Note: the PDK is modified. The flow below ran on IHP SG13G2 with a modified .lib file, in which the cells' delays, pin capacitances and power were randomly rescaled. The results are therefore not those of the original IHP SG13G2. The other PDK files (.lef, .gds, wire RC) are unchanged.

File: src/rtl/da2_pkg.sv
// Shared types and helpers for the Pmod DA2 dual-DAC serializer.
package da2_pkg;

    localparam int unsigned FRAME_BITS = 16;
    localparam int unsigned DATA_W     = 12;
    localparam int unsigned BIT_CNT_W  = 4;

    typedef enum logic [1:0] {
        IDLE  = 2'd0,
        SHIFT = 2'd1,
        GAP   = 2'd2
    } state_t;

    typedef struct packed {
        logic [DATA_W-1:0] ch2;
        logic [DATA_W-1:0] ch1;
    } sample_pair_t;

    // DAC121S101 frame: two don't-care zeros, power-down mode, 12-bit code
    function automatic logic [FRAME_BITS-1:0] build_frame(input logic [1:0]        pd,
                                                          input logic [DATA_W-1:0] data);
        return {2'b00, pd, data};
    endfunction

endpackage

File: src/rtl/da2_bit_timer.sv
// SCLK phase generator: sclk_level is high for the first HALF_DIV cycles of each
// bit period, bit_tick marks the last cycle of a period. Both are registered.
module da2_bit_timer #(
    parameter int unsigned HALF_DIV = 1
) (
    input  logic clk,
    input  logic rst,
    input  logic clear,
    output logic sclk_level,
    output logic bit_tick
);

    localparam int unsigned PERIOD = 2 * HALF_DIV;
    localparam int unsigned PH_W   = $clog2(PERIOD);

    logic [PH_W-1:0] phase_q;
    logic [PH_W-1:0] phase_d;

    always_comb begin
        phase_d = '0;
        if (!clear && (phase_q != PH_W'(PERIOD - 1))) begin
            phase_d = phase_q + PH_W'(1);
        end
    end

    // Outputs are decoded from the next phase so they line up with phase_q
    always_ff @(posedge clk) begin
        if (!rst) begin
            phase_q    <= '0;
            sclk_level <= 1'b1;
            bit_tick   <= 1'b0;
        end else begin
            phase_q    <= phase_d;
            sclk_level <= (phase_d < PH_W'(HALF_DIV));
            bit_tick   <= (phase_d == PH_W'(PERIOD - 1));
        end
    end

endmodule

File: src/rtl/pmod_da2_serializer.sv
// Serializes one 12-bit sample pair per valid/ready handshake onto the two data
// lines of a Pmod DA2 (dual DAC121S101), 16-bit frames MSB first, shared SCLK.
module pmod_da2_serializer
    import da2_pkg::*;
#(
    parameter int unsigned HALF_DIV = 1,
    parameter int unsigned GAP_CYC  = 2,
    parameter logic [1:0]  PD_MODE  = 2'b00
) (
    input  logic              clk,
    input  logic              rst,
    input  logic [DATA_W-1:0] data1,
    input  logic [DATA_W-1:0] data2,
    input  logic              in_valid,
    output logic              in_ready,
    output logic              d1,
    output logic              d2,
    output logic              sclk,
    output logic              nsync,
    output logic              done
);

    localparam int unsigned GAP_W = (GAP_CYC > 1) ? $clog2(GAP_CYC) : 1;

    state_t                 state_q;
    state_t                 state_d;
    logic [BIT_CNT_W-1:0]   bit_cnt_q;
    logic [BIT_CNT_W-1:0]   bit_cnt_d;
    logic [GAP_W-1:0]       gap_cnt_q;
    logic [GAP_W-1:0]       gap_cnt_d;
    logic [FRAME_BITS-1:0]  sr1_q;
    logic [FRAME_BITS-1:0]  sr1_d;
    logic [FRAME_BITS-1:0]  sr2_q;
    logic [FRAME_BITS-1:0]  sr2_d;
    logic                   in_ready_d;
    logic                   nsync_d;
    logic                   done_d;
    logic                   bit_tick;
    logic                   timer_clear;
    sample_pair_t           pair;

    assign pair        = {data2, data1};
    assign timer_clear = (state_q != SHIFT);

    // Zeros shift in behind the frame, so the data lines rest low outside SHIFT
    assign d1 = sr1_q[FRAME_BITS-1];
    assign d2 = sr2_q[FRAME_BITS-1];

    da2_bit_timer #(
        .HALF_DIV (HALF_DIV)
    ) u_bit_timer (
        .clk        (clk),
        .rst        (rst),
        .clear      (timer_clear),
        .sclk_level (sclk),
        .bit_tick   (bit_tick)
    );

    always_comb begin
        state_d   = state_q;
        bit_cnt_d = bit_cnt_q;
        gap_cnt_d = gap_cnt_q;
        sr1_d     = sr1_q;
        sr2_d     = sr2_q;

        case (state_q)
            IDLE: begin
                if (in_valid && in_ready) begin
                    state_d   = SHIFT;
                    bit_cnt_d = '0;
                    sr1_d     = build_frame(PD_MODE, pair.ch1);
                    sr2_d     = build_frame(PD_MODE, pair.ch2);
                end
            end
            SHIFT: begin
                // Shift on the cycle that also returns SCLK high
                if (bit_tick) begin
                    sr1_d = {sr1_q[FRAME_BITS-2:0], 1'b0};
                    sr2_d = {sr2_q[FRAME_BITS-2:0], 1'b0};
                    if (bit_cnt_q == BIT_CNT_W'(FRAME_BITS - 1)) begin
                        state_d   = GAP;
                        gap_cnt_d = '0;
                    end else begin
                        bit_cnt_d = bit_cnt_q + BIT_CNT_W'(1);
                    end
                end
            end
            GAP: begin
                if (gap_cnt_q == GAP_W'(GAP_CYC - 1)) begin
                    state_d = IDLE;
                end else begin
                    gap_cnt_d = gap_cnt_q + GAP_W'(1);
                end
            end
            default: begin
                state_d = IDLE;
            end
        endcase

        in_ready_d = (state_d == IDLE);
        nsync_d    = (state_d != SHIFT);
        done_d     = (state_q == GAP) && (state_d == IDLE);
    end

    always_ff @(posedge clk) begin
        if (!rst) begin
            state_q   <= IDLE;
            bit_cnt_q <= '0;
            gap_cnt_q <= '0;
            sr1_q     <= '0;
            sr2_q     <= '0;
            in_ready  <= 1'b1;
            nsync     <= 1'b1;
            done      <= 1'b0;
        end else begin
            state_q   <= state_d;
            bit_cnt_q <= bit_cnt_d;
            gap_cnt_q <= gap_cnt_d;
            sr1_q     <= sr1_d;
            sr2_q     <= sr2_d;
            in_ready  <= in_ready_d;
            nsync     <= nsync_d;
            done      <= done_d;
        end
    end

endmodule

File: config.mk
export PLATFORM = ihp-sg13g2
export DESIGN_NAME = pmod_da2_serializer
export DESIGN_NICKNAME = d
export VERILOG_FILES = /design/src/rtl/da2_pkg.sv /design/src/rtl/da2_bit_timer.sv /design/src/rtl/pmod_da2_serializer.sv
export SDC_FILE = /design/constraint.sdc
export NUM_CORES = 1
export LEC_CHECK = 0
export BUFFER_PORTS_ARGS = -buffer_cell sg13g2_buf_2
export CORE_UTILIZATION = 30
export DETAILED_ROUTE_END_ITERATION = 6
export LIB_FILES = /design/modified/sg13g2_stdcell_typ_1p20V_25C.lib
export PLACE_DENSITY_LB_ADDON = 0.05
export SLEW_MARGIN = 20
export SYNTH_ARGS = -nofsm -noshare
export SYNTH_HDL_FRONTEND = slang
export SYNTH_SLANG_ARGS = --single-unit
File: constraint.sdc
create_clock -name clk -period 2.2 [get_ports clk]
set_clock_uncertainty 0.2 [all_clocks]
set_input_delay 0.11 -clock clk [delete_from_list [all_inputs] [get_ports clk]]
set_output_delay 0.11 -clock clk [all_outputs]
set_load 0.02 [all_outputs]
File: ihp-sg13g2_excerpts/config.mk
# From ihp-sg13g2/config.mk (excerpt)
# The design's config.mk overrides what is set with ?=.
export DONT_USE_CELLS += \
sg13g2_lgcp_1 \
sg13g2_sighold \
sg13g2_slgcp_1 \
sg13g2_dfrbp_2
export CORE_MARGIN ?= 17.5
export PLACE_DENSITY ?= 0.65
export MIN_ROUTING_LAYER    ?= Metal2
export MAX_ROUTING_LAYER    ?= Metal5
File: ihp-sg13g2_excerpts/tech.lef
# From ihp-sg13g2/lef/sg13g2_tech.lef (excerpt)
LAYER Metal1
  TYPE ROUTING ;
  DIRECTION HORIZONTAL ;
  PITCH 0.42 ;
  WIDTH 0.16 ;
END Metal1
LAYER Metal2
  TYPE ROUTING ;
  DIRECTION VERTICAL ;
  PITCH 0.48 ;
  WIDTH 0.20 ;
END Metal2
LAYER Metal3
  TYPE ROUTING ;
  DIRECTION HORIZONTAL ;
  PITCH 0.42 ;
  WIDTH 0.20 ;
END Metal3
LAYER Metal4
  TYPE ROUTING ;
  DIRECTION VERTICAL ;
  PITCH 0.48 ;
  WIDTH 0.20 ;
END Metal4
LAYER Metal5
  TYPE ROUTING ;
  DIRECTION HORIZONTAL ;
  PITCH 0.42 ;
  WIDTH 0.20 ;
END Metal5
# From ihp-sg13g2/lef/sg13g2_stdcell.lef (excerpt)
SITE CoreSite
  CLASS CORE ;
  SIZE 0.48 BY 3.78 ;
END CoreSite
File: ihp-sg13g2_excerpts/setRC.tcl
# From ihp-sg13g2/setRC.tcl (excerpt)
# Resistance in kohm and capacitance in pF, per um of wire. Final timing uses extracted values instead.
set_layer_rc -layer Metal2 -resistance 2.53519E-03 -capacitance 1.69121E-04
set_layer_rc -layer Metal3 -resistance 1.54329E-03 -capacitance 1.82832E-04
set_layer_rc -layer Metal4 -resistance 6.31424E-04 -capacitance 1.66454E-04
set_layer_rc -layer Metal5 -resistance 6.84051E-04 -capacitance 8.57431E-05
set_wire_rc -signal -resistance 2.07259E-03 -capacitance 1.73072E-04
set_wire_rc -clock -resistance 2.48603E-03 -capacitance 1.44812E-04
File: ihp-sg13g2_excerpts/modified/cells.lib
/* modified .lib (not the original values) */
/* An excerpt, not the whole library; the values are the modified ones that the flow read. It holds,
   for a selection of cell families, the type with the most instances after synthesis (run 1). It
   also covers part of the worst setup path after layout (run 1). Delay tables are given for some
   arcs of that path, cut to the rows and columns near its slews and loads. Further tables are
   examples, with their first few index points only. Everything else is left out. */
/* /design/modified/sg13g2_stdcell_typ_1p20V_25C.lib (modified) */
library (sg13g2_stdcell_typ_1p20V_25C) {
  delay_model : table_lookup;
  capacitive_load_unit (1,pf);
  leakage_power_unit : "1pW";
  time_unit : "1ns";
  voltage_unit : "1V";
  nom_voltage : 1.2;
  power_lut_template (POWER_7x7ds1) {
    variable_1 : input_transition_time;
    variable_2 : total_output_net_capacitance;
  }
  lu_table_template (TIMING_DELAY_7x7ds1) {
    variable_1 : input_net_transition;
    variable_2 : total_output_net_capacitance;
  }
  power_lut_template (passive_POWER_7x1ds1) {
    variable_1 : input_transition_time;
  }
  cell (sg13g2_a21oi_1) {
    area : 9.072;
    cell_leakage_power : 96.1607;
    pin (Y) {
      direction : "output";
      function : "!((A1*A2)+B1)";
    }
    pin (A1) {
      direction : "input";
      capacitance : 0.00271253;
    }
    pin (A2) {
      direction : "input";
      capacitance : 0.00274454;
    }
    pin (B1) {
      direction : "input";
      capacitance : 0.00259046;
    }
  }
  cell (sg13g2_a21oi_2) {
    area : 14.5152;
    pin (Y) {
      direction : "output";
      function : "!((A1*A2)+B1)";
      timing () {
        related_pin : "A2";
        timing_sense : negative_unate;
        timing_type : combinational;
        cell_rise (TIMING_DELAY_7x7ds1) {
          index_1 ("0.0966, 0.174");
          index_2 ("0.001, 0.0468");
          values ( \
            "0.0667663, 0.186028", \
            "0.0803548, 0.209687" \
          );
        }
      }
    }
    pin (A1) {
      direction : "input";
      capacitance : 0.00523174;
    }
    pin (A2) {
      direction : "input";
      capacitance : 0.00547225;
    }
    pin (B1) {
      direction : "input";
      capacitance : 0.0050761;
    }
  }
  cell (sg13g2_and3_1) {
    area : 12.7008;
    cell_leakage_power : 104.13;
    pin (X) {
      direction : "output";
      function : "(A*B*C)";
      timing () {
        related_pin : "A";
        timing_sense : positive_unate;
        timing_type : combinational;
        cell_rise (TIMING_DELAY_7x7ds1) {
          index_1 ("0.0186, 0.0966");
          index_2 ("0.001, 0.0234");
          values ( \
            "0.121366, 0.223436", \
            "0.164295, 0.267054" \
          );
        }
      }
    }
    pin (A) {
      direction : "input";
      capacitance : 0.00316965;
    }
    pin (B) {
      direction : "input";
      capacitance : 0.00314301;
    }
    pin (C) {
      direction : "input";
      capacitance : 0.0031531;
    }
  }
  cell (sg13g2_buf_1) {
    area : 7.2576;
    pin (X) {
      direction : "output";
      function : "A";
      timing () {
        related_pin : "A";
        timing_sense : positive_unate;
        timing_type : combinational;
        cell_rise (TIMING_DELAY_7x7ds1) {
          index_1 ("0.0966, 0.174");
          index_2 ("0.039, 0.0648, 0.108, 0.18");
          values ( \
            "0.229521, 0.314981, 0.458179, 0.696359", \
            "0.255068, 0.340672, 0.483678, 0.722219" \
          );
        }
      }
    }
    pin (A) {
      direction : "input";
      capacitance : 0.00291977;
    }
  }
  cell (sg13g2_buf_2) {
    area : 9.072;
    pin (X) {
      direction : "output";
      function : "A";
      timing () {
        related_pin : "A";
        timing_sense : positive_unate;
        timing_type : combinational;
        cell_rise (TIMING_DELAY_7x7ds1) {
          index_1 ("0.0186, 0.0966");
          index_2 ("0.001, 0.0468");
          values ( \
            "0.0667213, 0.15018", \
            "0.111275, 0.19602" \
          );
        }
      }
    }
    pin (A) {
      direction : "input";
      capacitance : 0.00337885;
    }
  }
  cell (sg13g2_buf_8) {
    area : 23.5872;
    cell_leakage_power : 415.614;
    pin (X) {
      direction : "output";
      function : "A";
    }
    pin (A) {
      direction : "input";
      capacitance : 0.0110499;
    }
  }
  cell (sg13g2_dfrbpq_1) {
    area : 48.9888;
    cell_leakage_power : 403.308;
    pin (Q) {
      direction : "output";
      function : "IQ";
      timing () {
        related_pin : "CLK";
        timing_sense : non_unate;
        timing_type : rising_edge;
        cell_rise (TIMING_DELAY_7x7ds1) {
          index_1 ("0.0186, 0.0966");
          index_2 ("0.001, 0.0234, 0.039");
          values ( \
            "0.134428, 0.190538, 0.22779", \
            "0.166739, 0.223344, 0.260695" \
          );
        }
      }
    }
    pin (CLK) {
      direction : "input";
      capacitance : 0.00307434;
      internal_power () {
        rise_power (passive_POWER_7x1ds1) {
          index_1 ("0.0186, 0.0966, 0.174");
          values ( \
            "0.00773276, 0.00746235, 0.00748083" \
          );
        }
      }
    }
    pin (D) {
      direction : "input";
      capacitance : 0.00157578;
    }
    pin (RESET_B) {
      direction : "input";
      capacitance : 0.00564619;
    }
    ff (IQ,IQN) {
      clear : "RESET_B'";
      clocked_on : "CLK";
      next_state : "D";
    }
  }
  cell (sg13g2_inv_1) {
    area : 5.4432;
    cell_leakage_power : 35.2818;
    pin (Y) {
      direction : "output";
      function : "!(A)";
      timing () {
        related_pin : "A";
        timing_sense : negative_unate;
        timing_type : combinational;
        cell_rise (TIMING_DELAY_7x7ds1) {
          index_1 ("0.0186, 0.0966");
          index_2 ("0.001, 0.0234, 0.039");
          values ( \
            "0.0304358, 0.125647, 0.189643", \
            "0.0589534, 0.188521, 0.255066" \
          );
        }
      }
    }
    pin (A) {
      direction : "input";
      capacitance : 0.00249468;
    }
  }
  cell (sg13g2_mux2_1) {
    area : 18.144;
    cell_leakage_power : 152.73;
    pin (X) {
      direction : "output";
      function : "(!S*A0)+(S*A1)";
      timing () {
        related_pin : "A0";
        timing_sense : positive_unate;
        timing_type : combinational;
        cell_rise (TIMING_DELAY_7x7ds1) {
          index_1 ("0.0186, 0.0966");
          index_2 ("0.001, 0.0234");
          values ( \
            "0.0715415, 0.135491", \
            "0.103701, 0.167952" \
          );
        }
      }
      internal_power () {
        related_pin : "S";
        rise_power (POWER_7x7ds1) {
          index_1 ("0.0186, 0.0966, 0.174");
          index_2 ("0.001, 0.0234, 0.039");
          values ( \
            "0.00644451, 0.00671473, 0.00673426", \
            "0.00637966, 0.00663618, 0.00667764", \
            "0.0063575, 0.00656376, 0.00660749" \
          );
        }
      }
    }
    pin (A0) {
      direction : "input";
      capacitance : 0.00294738;
    }
    pin (A1) {
      direction : "input";
      capacitance : 0.00305769;
    }
    pin (S) {
      direction : "input";
      capacitance : 0.00535333;
    }
  }
  cell (sg13g2_nand2_1) {
    area : 7.2576;
    cell_leakage_power : 47.9349;
    pin (Y) {
      direction : "output";
      function : "!(A*B)";
    }
    pin (A) {
      direction : "input";
      capacitance : 0.00354969;
    }
    pin (B) {
      direction : "input";
      capacitance : 0.00366309;
    }
  }
  cell (sg13g2_nand3b_1) {
    area : 12.7008;
    pin (Y) {
      direction : "output";
      function : "!(!A_N*B*C)";
      timing () {
        related_pin : "B";
        timing_sense : negative_unate;
        timing_type : combinational;
        cell_fall (TIMING_DELAY_7x7ds1) {
          index_1 ("0.0186, 0.0966");
          index_2 ("0.001, 0.0234");
          values ( \
            "0.0466721, 0.159709", \
            "0.0672532, 0.187529" \
          );
        }
      }
    }
    pin (A_N) {
      direction : "input";
      capacitance : 0.00273375;
    }
    pin (B) {
      direction : "input";
      capacitance : 0.0036569;
    }
    pin (C) {
      direction : "input";
      capacitance : 0.0036775;
    }
  }
  cell (sg13g2_nor2_2) {
    area : 10.8864;
    cell_leakage_power : 74.6375;
    pin (Y) {
      direction : "output";
      function : "!(A+B)";
      internal_power () {
        related_pin : "B";
        rise_power (POWER_7x7ds1) {
          index_1 ("0.0186, 0.0966, 0.174");
          index_2 ("0.001, 0.0234");
          values ( \
            "0.00314556, 0.00374384", \
            "0.00310981, 0.00332287", \
            "0.00335182, 0.00327336" \
          );
        }
      }
    }
    pin (A) {
      direction : "input";
      capacitance : 0.00760235;
    }
    pin (B) {
      direction : "input";
      capacitance : 0.00734166;
    }
  }
  cell (sg13g2_nor3_2) {
    area : 16.3296;
    pin (Y) {
      direction : "output";
      function : "!(A+B+C)";
      timing () {
        related_pin : "B";
        timing_sense : negative_unate;
        timing_type : combinational;
        cell_rise (TIMING_DELAY_7x7ds1) {
          index_1 ("0.0186, 0.0966");
          index_2 ("0.001, 0.0468");
          values ( \
            "0.0841068, 0.350214", \
            "0.116017, 0.388034" \
          );
        }
      }
    }
    pin (A) {
      direction : "input";
      capacitance : 0.00754519;
    }
    pin (B) {
      direction : "input";
      capacitance : 0.00753486;
    }
    pin (C) {
      direction : "input";
      capacitance : 0.00729912;
    }
  }
  cell (sg13g2_o21ai_1) {
    area : 9.072;
    cell_leakage_power : 70.9184;
    pin (Y) {
      direction : "output";
      function : "!((A1+A2)*B1)";
      timing () {
        related_pin : "A1";
        timing_sense : negative_unate;
        timing_type : combinational;
        cell_rise (TIMING_DELAY_7x7ds1) {
          index_1 ("0.0186, 0.0966, 0.174");
          index_2 ("0.001, 0.0234, 0.039");
          values ( \
            "0.0614942, 0.205737, 0.304505", \
            "0.0877204, 0.235549, 0.334578", \
            "0.104773, 0.261064, 0.360455" \
          );
        }
      }
    }
    pin (A1) {
      direction : "input";
      capacitance : 0.00401214;
    }
    pin (A2) {
      direction : "input";
      capacitance : 0.00397531;
    }
    pin (B1) {
      direction : "input";
      capacitance : 0.00381946;
    }
  }
  cell (sg13g2_tiehi) {
    area : 7.2576;
    cell_leakage_power : 33.0977;
    pin (L_HI) {
      direction : "output";
      function : "1";
    }
  }
}
(results with the modified .lib)
Word level (Yosys, flattened, before mapping)
Cells that the tools add are included.
{ "word_totals": {"output_inout_bits": 6, "rom_bits": 0, "n_memories": 0, "register_bits": 44, "word_cells": 55, "mem_bits_rw": 0, "latch_bits": 0} }
{ "classes": {"addsub": 3, "magnitude_cmp": 1, "n_reduce_logical": 11, "n_eq_ne": 9, "n_shift": 0, "div": 0, "n_mux": 20, "n_mul": 0, "n_bitwise": 1} }
{ "op_table": {"columns": ["operator", "n"], "rows": [
  ["16-bit 2-to-1 mux", 4],
  ["16-bit case mux with 2 select lines", 2],
  ["4-bit 2-to-1 mux", 3],
  ["2-bit 2-to-1 mux", 4],
  ["4-bit case mux with 2 select lines", 1],
  ["2-bit by 1-bit != test with 1-bit output (second input constant)", 3],
  ["2-bit != test (second input constant)", 3],
  ["2-bit case mux with 3 select lines", 1],
  ["3-bit AND reduction", 2],
  ["4-bit by 1-bit adder with 4-bit output (second input constant)", 1],
  ["4-bit == test (second input constant)", 1],
  ["2-bit zero test", 2],
  ["1-bit 2-to-1 mux", 4],
  ["4-bit AND reduction", 1],
  ["2-bit nonzero test", 2],
  ["1-bit logical AND", 3],
  ["1-bit adder (second input constant)", 2],
  ["2-bit by 1-bit == test with 1-bit output (second input constant)", 1],
  ["2-bit == test (second input constant)", 1],
  ["1-bit case mux with 2 select lines", 1],
  ["1-bit zero test", 1],
  ["1-bit less-than comparator (second input constant)", 1],
  ["1-bit inverter", 1]
]} }

Logic depth before layout (Yosys ltp)
Gate-level depths: netlist (run 1).
{ "depth": {"ltp_word": 6, "mapped_depth": 6} }

Hierarchy
Synthesis (run 1) repeated with hierarchy kept, for this count alone.
{ "unflattened": {"cells_unflattened": 221, "area_unflattened_um2": 3866.4} }
{ "modules_own_cells": {"columns": ["mod", "seq_area_each_um2", "area_per_inst_um2", "cells_per_inst", "instances"], "rows": [
  ["pmod_da2_serializer", 2057.5, 3734.0, 215, 1],
  ["da2_bit_timer", 98.0, 132.5, 6, 1]
]} }

Worst setup path before layout (run 1)
Ideal clock, no wire load.
{ "synth_timing": {"path_kind": "reg-to-reg", "start": "register in_ready", "end": "register sr1_q[10]", "stages_incl_launch_ff": 7, "arrival_time_ns": 0.801, "required_ns": 1.886, "slack_ns": 1.084, "setup_ns": 0.114, "period_less_slack_ns": 1.116, "path_cell_list": "dfrbpq_1 -> nand3b_1 -> a21o_1 -> buf_8 -> buf_8 -> nor2_2 -> nor3_2"} }
{ "synth_via": {"elab_chain_len": 3} }
{ "synth_rtl": {"columns": ["element", "line", "source"], "rows": [
  ["from (decl)", "pmod_da2_serializer.sv:15", "output logic in_ready,"],
  ["from (signal assigned)", "pmod_da2_serializer.sv:121", "in_ready <= in_ready_d;"],
  ["1-bit logical AND", "pmod_da2_serializer.sv:68", "if (in_valid && in_ready) begin"],
  ["2-bit != test (no line)", null, null],
  ["3-bit AND reduction (no line)", null, null],
  ["to (signal assigned)", "pmod_da2_serializer.sv:119", "sr1_q <= sr1_d;"],
  ["to (decl)", "pmod_da2_serializer.sv:31", "logic [FRAME_BITS-1:0] sr1_q;"]
]} }
Every way passes these cells.
A chain may end at the register's enable or synchronous reset.

Worst setup path in the final report (run 1)
{ "layout_timing": {"start": "input port in_valid", "end": "register sr2_q[3]"} }
{ "layout_via": {"elab_chain_len": 3} }
{ "layout_rtl": {"columns": ["element", "line", "source"], "rows": [
  ["from (decl)", "pmod_da2_serializer.sv:14", "input logic in_valid,"],
  ["1-bit logical AND", "pmod_da2_serializer.sv:68", null],
  ["2-bit != test (no line)", null, null],
  ["3-bit AND reduction (no line)", null, null],
  ["to (signal assigned)", "pmod_da2_serializer.sv:120", "sr2_q <= sr2_d;"],
  ["to (decl)", "pmod_da2_serializer.sv:33", "logic [FRAME_BITS-1:0] sr2_q;"]
]} }
Every way passes these cells.

The excerpt's cells in the synthesized netlist (run 1)
{ "synth_cells_by_type": {"columns": ["cell_type", "n", "total_area_um2"], "rows": [
  ["dfrbpq_1", 44, 2155.5],
  ["nor2_2", 37, 402.8],
  ["mux2_1", 22, 399.2],
  ["nor3_2", 20, 326.6],
  ["a21oi_1", 14, 127.0],
  ["nand2_1", 11, 79.8],
  ["buf_8", 10, 235.9],
  ["o21ai_1", 5, 45.4],
  ["a21oi_2", 2, 29.0],
  ["and3_1", 2, 25.4],
  ["buf_2", 2, 18.1],
  ["buf_1", 2, 14.5],
  ["inv_1", 2, 10.9],
  ["nand3b_1", 1, 12.7],
  ["tiehi", 1, 7.3],
  ["types not in the excerpt (11)", 44, 393.6],
  ["all cells", 219, 4283.7]
]} }

Worst setup path after layout (run 1), arc by arc
Extracted parasitics: loads include the wires, and delays are computed at the effective capacitance, not at the whole load.
{ "layout_launch": {"path_kind": "input-to-reg", "port_arrival_ns": 0.1100} }
{ "layout_path_arcs": {"columns": ["cell_type", "pins", "edges", "wire_delay_in_ns", "in_slew_ns", "output_load_pF", "arc_delay_ns", "out_arrival_ns"], "rows": [
  ["dlygate4sd3_1", "A to X", "rise to rise", 0.0000, 0.0001, 0.0048, 0.4151, 0.5251],
  ["buf_2", "A to X", "rise to rise", 0.0000, 0.0488, 0.0087, 0.0980, 0.6231],
  ["nand3b_1", "B to Y", "rise to fall", 0.0001, 0.0359, 0.0115, 0.1050, 0.7282],
  ["a21oi_2", "A2 to Y", "fall to rise", 0.0001, 0.0980, 0.0304, 0.1433, 0.8716],
  ["buf_1", "A to X", "rise to rise", 0.0007, 0.1296, 0.0769, 0.3653, 1.2375],
  ["nor2_2", "B to Y", "rise to fall", 0.0013, 0.3762, 0.0086, 0.1240, 1.3628],
  ["nor3_2", "B to Y", "fall to rise", 0.0001, 0.0962, 0.0039, 0.1329, 1.4958]
]} }
{ "layout_path_end": {"arrival_time_ns": 1.4958, "required_ns": 2.1929, "slack_ns": 0.6970} }

(results with the modified .lib)
==> results of run 1 <==
==> per-layer routing <==
layer / global-route usage / wire length, um / vias to the layer above
Metal1: - / - / 971
Metal2: 0.108 / 3900 / 715
Metal3: 0.0695 / 3150 / 11
Metal4: 0 / 47 / 0
Metal5: 0 / 0 / -
==> flip-flops by register name, indices dropped and copies added, names as in the netlist <==
register / cells
u_bit_timer.sclk_level: 1
sr2_q: 16
bit_cnt_q: 4
sr1_q: 16
in_ready: 1
state_q: 2
gap_cnt_q: 1
nsync: 1
u_bit_timer.phase_q: 1
done: 1
==> cell usage in the layout (no fill, tap or decap), types with 6 or more instances in the layout <==
cell type      synthesis  final
tiehi                  1     44
nor2_2                37     37
nand2b_1               6      6
a21oi_1               14     14
dlygate4sd3_1          0     26
nor3_2                20     20
buf_2                  2     36
nor2_1                12     12
nand2_1               11     11
mux2_1                22     22
nor3_1                 6      6
buf_1                  2     20
nand3_1                9      9
buf_4                  1      9
dfrbpq_1              44     44
==> how the worst max path moves through the flow <==
stage / to / slack, ps / startpoint / depth (start not counted)
2_1_floorplan: sr1_q[10] / 1080 / in_ready / 6
3_3_place_gp: sr2_q[10] / 740 / state_q[0] / 5
3_5_place_dp: sr2_q[3] / 760 / state_q[0] / 5
4_1_cts: sr2_q[5] / 680 / in_valid / 7
5_1_grt: sr2_q[5] / 620 / in_valid / 7
6_report: sr2_q[3] / 700 / in_valid / 7
==> cell families (layout without fill, tap and decap cells) <==
logic type             after synthesis  count (layout)  share of synthesized area
other                                1              44                    0.00169
buffers and inverters               18              94                     0.0703
DFF                                 44              44                      0.503
and+or+nand+nor                    109             109                      0.274
muxes                               22              22                     0.0932
AOI/OAI and AO/OA                   25              25                     0.0576
==> power breakdown <==
part           switching (mW)  internal [mW]
logic                   0.152          0.104
clock network           0.211          0.161
registers              0.0265          0.799
==> final cells by class <==
| class | instances | area, um^2 | share of cell area |
|---|---|---|---|
| inverters | 3 | 18.1 | 0.00340 |
| repair buffers | 78 | 860 | 0.161 |
| multi-input cells | 156 | 1820 | 0.341 |
| clock buffers | 13 | 167 | 0.0313 |
| tie cells | 44 | 319 | 0.0598 |
| flip-flops and latches | 44 | 2160 | 0.404 |
==> timing repair <==
item	in CTS	in global routing
hold buffers	26	0
hold endpoints to repair	31	0
setup endpoints to repair	0	0
==> metrics by stage <==
stage                      util  total power [mW]  hold slack, ps
final                     0.383              1.45            55.3
after global routing      0.383              1.54            72.4
after CTS                 0.383              1.47            62.4
after detailed placement  0.340              1.07            47.4
after global placement    0.340              1.08            45.7
after floorplan               -              1.04           -31.7
==> worst max-delay path, cell delays in order <==
cell and delay (ps):
dlygate4sd3_1 420, buf_2 100, nand3b_1 100, a21oi_2 140
buf_1 370, nor2_2 120, nor3_2 130
==> qor.txt, run 1 <==
wirelength, routed -> 7100 um
Ys Warns -> 1
VDD IR max -> 0.00339 V
initial antenna violation count -> 0
total core area -> 13,900 um^2
drc violations -> 0
worst skew pair latency -> 310 ps
flop2flop setup slack -> 770 ps
placed cell count -> 299
Worst-Margin Slew -> 475 ps
Hold WC Path Type -> reg2reg
post-route ant nets -> 0
worst r2r path cells -> 5
Setup CP Type -> in2reg
Critical Path RT -> 2190 ps
share of the yosys chip area belonging to registers -> 0.503
Clock Path Buffers -> 2
total die area -> 23,900 um^2
Vias/cell -> 5.02
register bit count reported by yosys -> 44
Finished Cell Area -> 5340 um^2
CTS tree -> done
hpwl dp -> 5220 um
setup bufs post-CTS -> 0
Hold Path Sink -> sr1_q[15]
HP Start -> sr1_q[15]
Max Freq -> 0.665 GHz
Placed Area -> 4750 um^2
max-fanout violation count -> 0
cells after synthesis -> 219
MaxCap Viol Count -> 0
CTS buffer count -> 9
Port Buffers -> 32
Netlist cell types -> 26
Post-synth top flop -> dfrbpq_1
Finished Layout Cells -> 338
Die X -> 154 um
largest net degree at the start of global routing -> 9
critical path endpoint category -> register
H-tree depth -> 3
DR WL/cell -> 21.0 um
RR Startpoint -> state_q[0]
cell area after synthesis -> 4280 um^2
Slew HR -> 0.811
Nets -> 363
n_taps -> 0
Final WS setup -> 697 ps
Vias -> 1,697
CTS Root Buffer Type -> buf_4
CP startpoint kind -> primary input
# IOs -> 33
vias in the first global route -> 1,822
clock sinks -> 44
most numerous cell in the Yosys netlist -> dfrbpq_1
first-pass GRT wire length -> 11,400 um
pre-CTS setup slack -> 755 ps
initial drt markers -> 53
GPL Wtd Cong -> 0.462
final-report setup violation count -> 0
crit share post-route -> 0.683
initial core utilization -> 0.307
Post-synth top cells -> 44 x dfrbpq_1, 37 x nor2_2, 22 x mux2_1
Worst-path clk slew -> 60 ps
power per cell area -> 272 nW/um^2
Final Hold Vio Count -> 0
cell accounting for the most synthesized area -> dfrbpq_1
leakage power -> 324 nW
Layout area overhead -> 24.7%
DR pass1 iterations -> 4
TNS Setup -> 0 ps
top post-synthesis cells by area -> dfrbpq_1 50%, nor2_2 9.4%, mux2_1 9.3%
post_cts resized -> 0
Remaining Overflow, GRT -> 0
outcome -> completed
cell row count -> 31
Arr. time, crit path -> 1500 ps
worst flop-to-flop path endpoint -> sr2_q[3]
Pins Over Slew Limit -> 0
Worst Hold Path Cells -> 2
time the worst path needs with I/O delays and setup -> 1500 ps
Syn Area/Cell -> 19.6 um^2
share of cells above drive strength 1 -> 0.314
Layout fillers -> 913
RSZ-0062 raised after global routing -> false
maximum fanout along the worst path -> 8
die height -> 154 um
total track usage -> 0.0432
area share of the largest cell type after synthesis -> 0.503
# diodes -> 0
Power figures use the tool's default switching activity.
==> run 2: changes to the inputs <==
--- a/config.mk
+++ b/config.mk
@@ -5,6 +5,7 @@
 export SDC_FILE = /design/constraint.sdc
 export NUM_CORES = 1
 export LEC_CHECK = 0
+export ABC_AREA = 1
 export BUFFER_PORTS_ARGS = -buffer_cell sg13g2_buf_2
 export CORE_UTILIZATION = 30
 export DETAILED_ROUTE_END_ITERATION = 6
==> constraint.sdc (replaced) <==
create_clock -name clk -period 1.3 [get_ports clk]
set_clock_uncertainty 0.2 [all_clocks]
set_input_delay 0.065 -clock clk [delete_from_list [all_inputs] [get_ports clk]]
set_output_delay 0.065 -clock clk [all_outputs]
set_load 0.02 [all_outputs]
(results with the modified .lib)
==> run 2 against run 1 <==
Critical path depth is 2 higher. Sequential share of layout area grew 0.78 points. Wire length down 7.7%. Clock power grew 62%. Sequential cell count unchanged. Combinational power up 68%. Critical endpoint is now sr1_q[4]. Largest power group unchanged.
==> qor.txt, run 2 <==
power per cell area -> 468 nW/um^2
drc violations -> 0
Nets -> 390
Remaining Overflow, GRT -> 0
CTS buffer count -> 9
top post-synthesis cells by area -> dfrbpq_1 53%, a21oi_1 13%, o21ai_1 5.2%
cell area after synthesis -> 4030 um^2
sw frac -> 0.249
cells after synthesis -> 236
total die area -> 22,800 um^2
largest net degree at the start of global routing -> 9
WP buf/inv -> 4
CTS Root Buffer Type -> buf_4
RSZ-0062 raised after global routing -> false
# IOs -> 33
TNS Setup -> 0 ps
Critical Path RT -> 1300 ps
clock sinks -> 44
first-pass GRT wire length -> 10,900 um
maximum fanout along the worst path -> 7
max-fanout violation count -> 0
Clk pwr share -> 0.246
wirelength, routed -> 6550 um
max incr delay on CP -> 430 ps
Layout area overhead -> 29.9%
vias in the first global route -> 1,901
initial core utilization -> 0.309
# diodes -> 0
Final Hold Vio Count -> 0
Psw -> 610 uW
Hold WC Path Type -> reg2reg
Finished Cell Area -> 5240 um^2
Largest delay share family, worst path -> buffers and inverters
Clock Path Buffers -> 2
n_taps -> 0
Arr. time, crit path -> 1240 ps
hold_ws -> 61.3 ps
most numerous cell in the Yosys netlist -> a21oi_1
combinational share of power -> 0.176
Worst-Margin Slew -> 222 ps
DR WL/cell -> 17.9 um
MaxCap Viol Count -> 0
critical path endpoint category -> register
crit-path most repeated cell -> buf_2
VDD IR max -> 0.00397 V
register bit count reported by yosys -> 44
CP max stage cell -> dlygate4sd3_1
initial antenna violation count -> 0
Ys Warns -> 1
sequential fraction of design power -> 0.578
Layout fillers -> 850
die height -> 151 um
commonest non-fill, non-tap cell in the layout -> a21oi_1
most frequent cells in the layout -> 59 x a21oi_1, 44 x dfrbpq_1, 44 x tiehi, 43 x buf_2, 26 x dlygate4sd3_1
most used routing layer -> Metal2
Design Power -> 2.45 mW
Pint -> 1.84 mW
fin util -> 0.401
Max Freq -> 0.811 GHz
Metal4 Usage GRT -> 0
crit share post-route -> 0.948
share of the yosys chip area belonging to registers -> 0.535
Global Route Metal3 Usage -> 0.0727
leakage power -> 299 nW
CP startpoint kind -> primary input
H-tree depth -> 3
area share of the largest cell type after synthesis -> 0.535
Vias/cell -> 4.97
Setup CP Type -> in2reg
total track usage -> 0.0431
cell accounting for the most synthesized area -> dfrbpq_1
worst skew pair latency -> 300 ps
initial drt markers -> 61
share of cells above drive strength 1 -> 0.192
hpwl dp -> 4970 um
final-report setup violation count -> 0
Syn Area/Cell -> 17.1 um^2
Slew HR -> 0.911
Post-synth top flop -> dfrbpq_1
CTS tree -> done
cell row count -> 30
Port Buffers -> 32
DR pass1 iterations -> 4
time the worst path needs with I/O delays and setup -> 1230 ps
Placed Area -> 4610 um^2
Metal2 Use GR -> 0.103
Die X -> 151 um
Worst-path clk slew -> 60 ps
Pins Over Slew Limit -> 0
Netlist cell types -> 24
GPL Wtd Cong -> 0.466
post-route ant nets -> 0
total core area -> 13,100 um^2
Cell Chain, Critical Path -> dlygate4sd3_1 -> buf_2 -> nand2_1 -> nand2b_2 -> nand2_2 -> buf_8 -> buf_2 -> o21ai_1 -> a21oi_1
outcome -> completed
Vias -> 1,814
Post-synth top cells -> 59 x a21oi_1, 44 x dfrbpq_1, 23 x nand2_1, 23 x o21ai_1, 22 x nor2b_1
largest registers -> sr1_q (16), sr2_q (16), bit_cnt_q (4)
## run 2: cell count changes after synthesis, moves of 4 or more
cell,delta
a21oi_1,+45
nor2_2,-35
mux2_1,-22
nor2b_1,+20
nor3_2,-20
o21ai_1,+18
nand2_1,+12
nor2_1,-10
inv_1,+9
buf_8,-6
nor3_1,-6
nand3_1,+5
buf_4,+4
## run 2: metrics by stage
stage          cells  setup slack [ps]
2_1_floorplan    279               283
3_3_place_gp     323              48.7
3_5_place_dp     323              72.1
4_1_cts          362              30.2
5_1_grt          365              7.94
6_report         365              67.2
## run 2: logic make-up after synthesis
family / synth area share
buffers and inverters: 0.107
DFF: 0.535
AOI/OAI and AO/OA: 0.191
other: 0.00180
and+or+nand+nor: 0.166
## run 2: routing by layer
layer   up-vias  routed length, um
Metal5        -                  0
Metal4        0                 48
Metal1     1045                  -
Metal2      763               3610
Metal3        6               2890
## run 2: power groups by stage
stage	Clock, mW	Sequential (mW)	Combinational (mW)
after detailed placement	0	1.44	0.383
after floorplan	0	1.43	0.311
after global routing	0.691	1.42	0.490
final	0.603	1.42	0.431
after CTS	0.637	1.42	0.428
after global placement	0	1.44	0.387
## run 2: worst reg2reg max path, stage by stage, from the launching register on
cell	delay (ps)
dfrbpq_1	190
inv_2	60
nand3_1	100
nand2_2	120
buf_8	130
buf_2	140
o21ai_1	70
a21oi_1	60
## run 2: what timing repair did
action                                 4_1_cts  5_1_grt
resized for setup                            0        3
hold buffers                                26        0
endpoints found under the hold margin       32        0
setup buffers                                0        3
setup endpoints to repair                    0       21
## run 2: final timing paths
kind / slack, ps / startpoint / depth (start not counted) / endpoint
max: 70 / in_valid / 9 / sr1_q[4]
min: 60 / sr1_q[13] / 2 / sr1_q[14]
max reg2reg: 130 / state_q[1] / 7 / sr1_q[4]
min reg2reg: 60 / sr1_q[13] / 2 / sr1_q[14]
## run 2: area by class of cell
| type | count | area [um^2] | area share |
|---|---|---|---|
| tie | 44 | 319 | 0.0610 |
| sequential | 44 | 2160 | 0.412 |
| inverter | 15 | 92.5 | 0.0177 |
| clock buffer | 13 | 167 | 0.0319 |
| timing repair buffer | 89 | 1070 | 0.203 |
| multi-input combinational | 160 | 1440 | 0.275 |
==> run 3: changes to the inputs <==
--- a/config.mk
+++ b/config.mk
@@ -11,6 +11,7 @@
 export DETAILED_ROUTE_END_ITERATION = 6
 export LIB_FILES = /design/modified/sg13g2_stdcell_typ_1p20V_25C.lib
 export PLACE_DENSITY_LB_ADDON = 0.05
+export REMOVE_ABC_BUFFERS = 1
 export SLEW_MARGIN = 20
 export SYNTH_ARGS = -nofsm -noshare
 export SYNTH_HDL_FRONTEND = slang
(results with the modified .lib)
==> run 3 against run 2 <==
Final area up 0.28%. Clock-buffer cell count unchanged. Sequential share of layout area down 0.11 points. Wire length up 1.9%. Hold slack about the same. Die area unchanged. Maximum frequency down 1.6%. Critical path type unchanged.
==> qor.txt, run 3 (same netlist as run 2, synthesis figures left out) <==
worst skew pair latency -> 300 ps
time the worst path needs with I/O delays and setup -> 1250 ps
VDD IR max -> 0.00535 V
H-tree depth -> 3
Worst-path clk slew -> 60 ps
vias in the first global route -> 1,922
crit share post-route -> 0.963
CTS buffer count -> 9
maximum fanout along the worst path -> 8
Final WS setup -> 47.7 ps
Setup CP Type -> in2reg
Critical Path RT -> 1310 ps
Layout area overhead -> 30.3%
worst r2r path cells -> 8
wirelength, routed -> 6680 um
Vias -> 1,799
max-fanout violation count -> 0
CTS Root Buffer Type -> buf_4
Max Freq -> 0.799 GHz
share of cells above drive strength 1 -> 0.195
first-pass GRT wire length -> 11,000 um
cell row count -> 30
Vias/cell -> 4.94
drc violations -> 0
Slew HR -> 0.908
largest registers -> sr1_q (16), sr2_q (16), bit_cnt_q (4)
CTS tree -> done
post-route ant nets -> 0
# IOs -> 33
# diodes -> 0
GPL Wtd Cong -> 0.469
largest net degree at the start of global routing -> 9
Nets -> 389
most frequent cells in the layout -> 59 x a21oi_1, 44 x dfrbpq_1, 44 x tiehi, 42 x buf_2, 26 x dlygate4sd3_1
critical path endpoint category -> register
DR pass1 iterations -> 4
hpwl dp -> 5040 um
initial core utilization -> 0.309
power per cell area -> 468 nW/um^2
Final Hold Vio Count -> 0
setup bufs post-CTS -> 0
Layout fillers -> 822
Port Buffers -> 32
Die X -> 151 um
total die area -> 22,800 um^2
MaxCap Viol Count -> 0
die height -> 151 um
outcome -> completed
Arr. time, crit path -> 1260 ps
n_taps -> 0
Worst Hold Path Cells -> 2
initial drt markers -> 58
Hold WC Path Type -> reg2reg
total track usage -> 0.0440
RSZ-0062 raised after global routing -> false
Finished Cell Area -> 5250 um^2
final-report setup violation count -> 0
CP startpoint kind -> primary input
DR WL/cell -> 18.3 um
Placed Area -> 4640 um^2
clock sinks -> 44
Remaining Overflow, GRT -> 0
total core area -> 13,100 um^2
Worst-Margin Slew -> 232 ps
Pins Over Slew Limit -> 0
pre-CTS setup slack -> 94.5 ps
initial antenna violation count -> 0
leakage power -> 302 nW
commonest non-fill, non-tap cell in the layout -> a21oi_1
Clock Path Buffers -> 2
## run 3: changes by cell type in the layout (fill, tap and decap cells not counted), sizes merged
cell and change:
buf -1
## run 3: power breakdown
group          internal (mW)  total (mW)  switching (mW)
logic                  0.198       0.436           0.237
registers               1.37        1.41          0.0413
clock network          0.271       0.611           0.339
total                   1.84        2.46           0.618
## run 3: worst max-delay path, stage by stage
cell and delay, ps:
dlygate4sd3_1 430, buf_2 90, nand2_1 30, nand2b_2 80
nand2_2 140, buf_8 160, buf_2 130, o21ai_1 90
a21oi_1 40
## run 3: cell type report
cell class,count,area [um^2],share of cell area
clock buffers,13,167,0.0318
flip-flops and latches,44,2160,0.410
multi-input cells,160,1440,0.274
inverters,15,92.5,0.0176
tie cells,44,319,0.0608
repair buffers,88,1080,0.206
## run 3: per-stage QoR
stage                     TNS (ps)  std cells  total power [mW]  hold slack, ps   util
after floorplan              -1000        263              1.63           -76.7      -
after global placement           0        325              1.83            43.9  0.355
after detailed placement         0        325              1.83            40.8  0.355
after CTS                        0        364              2.50            65.4  0.401
after global routing             0        364              2.61            73.4  0.402
final                            0        364              2.46            60.9  0.402
## run 3: what timing repair did
item | CTS | global route
resized for setup | 0 | 2
setup endpoints to repair | 0 | 1
hold buffers | 26 | 0
endpoints found under the hold margin | 30 | 0
## run 3: routing by layer
metal / wire [um] / global-route usage
Metal2: 3550 / 0.103
Metal3: 3120 / 0.0757
Metal4: 6 / 0
Metal5: 3 / 0
## run 3: final timing paths
path,start,endpoint,slack (ps)
worst max-delay path,in_valid,sr2_q[3],50
worst min-delay path,sr2_q[0],sr2_q[0],60
worst max register to register,state_q[1],sr2_q[1],110
worst min register to register,sr2_q[0],sr2_q[0],60
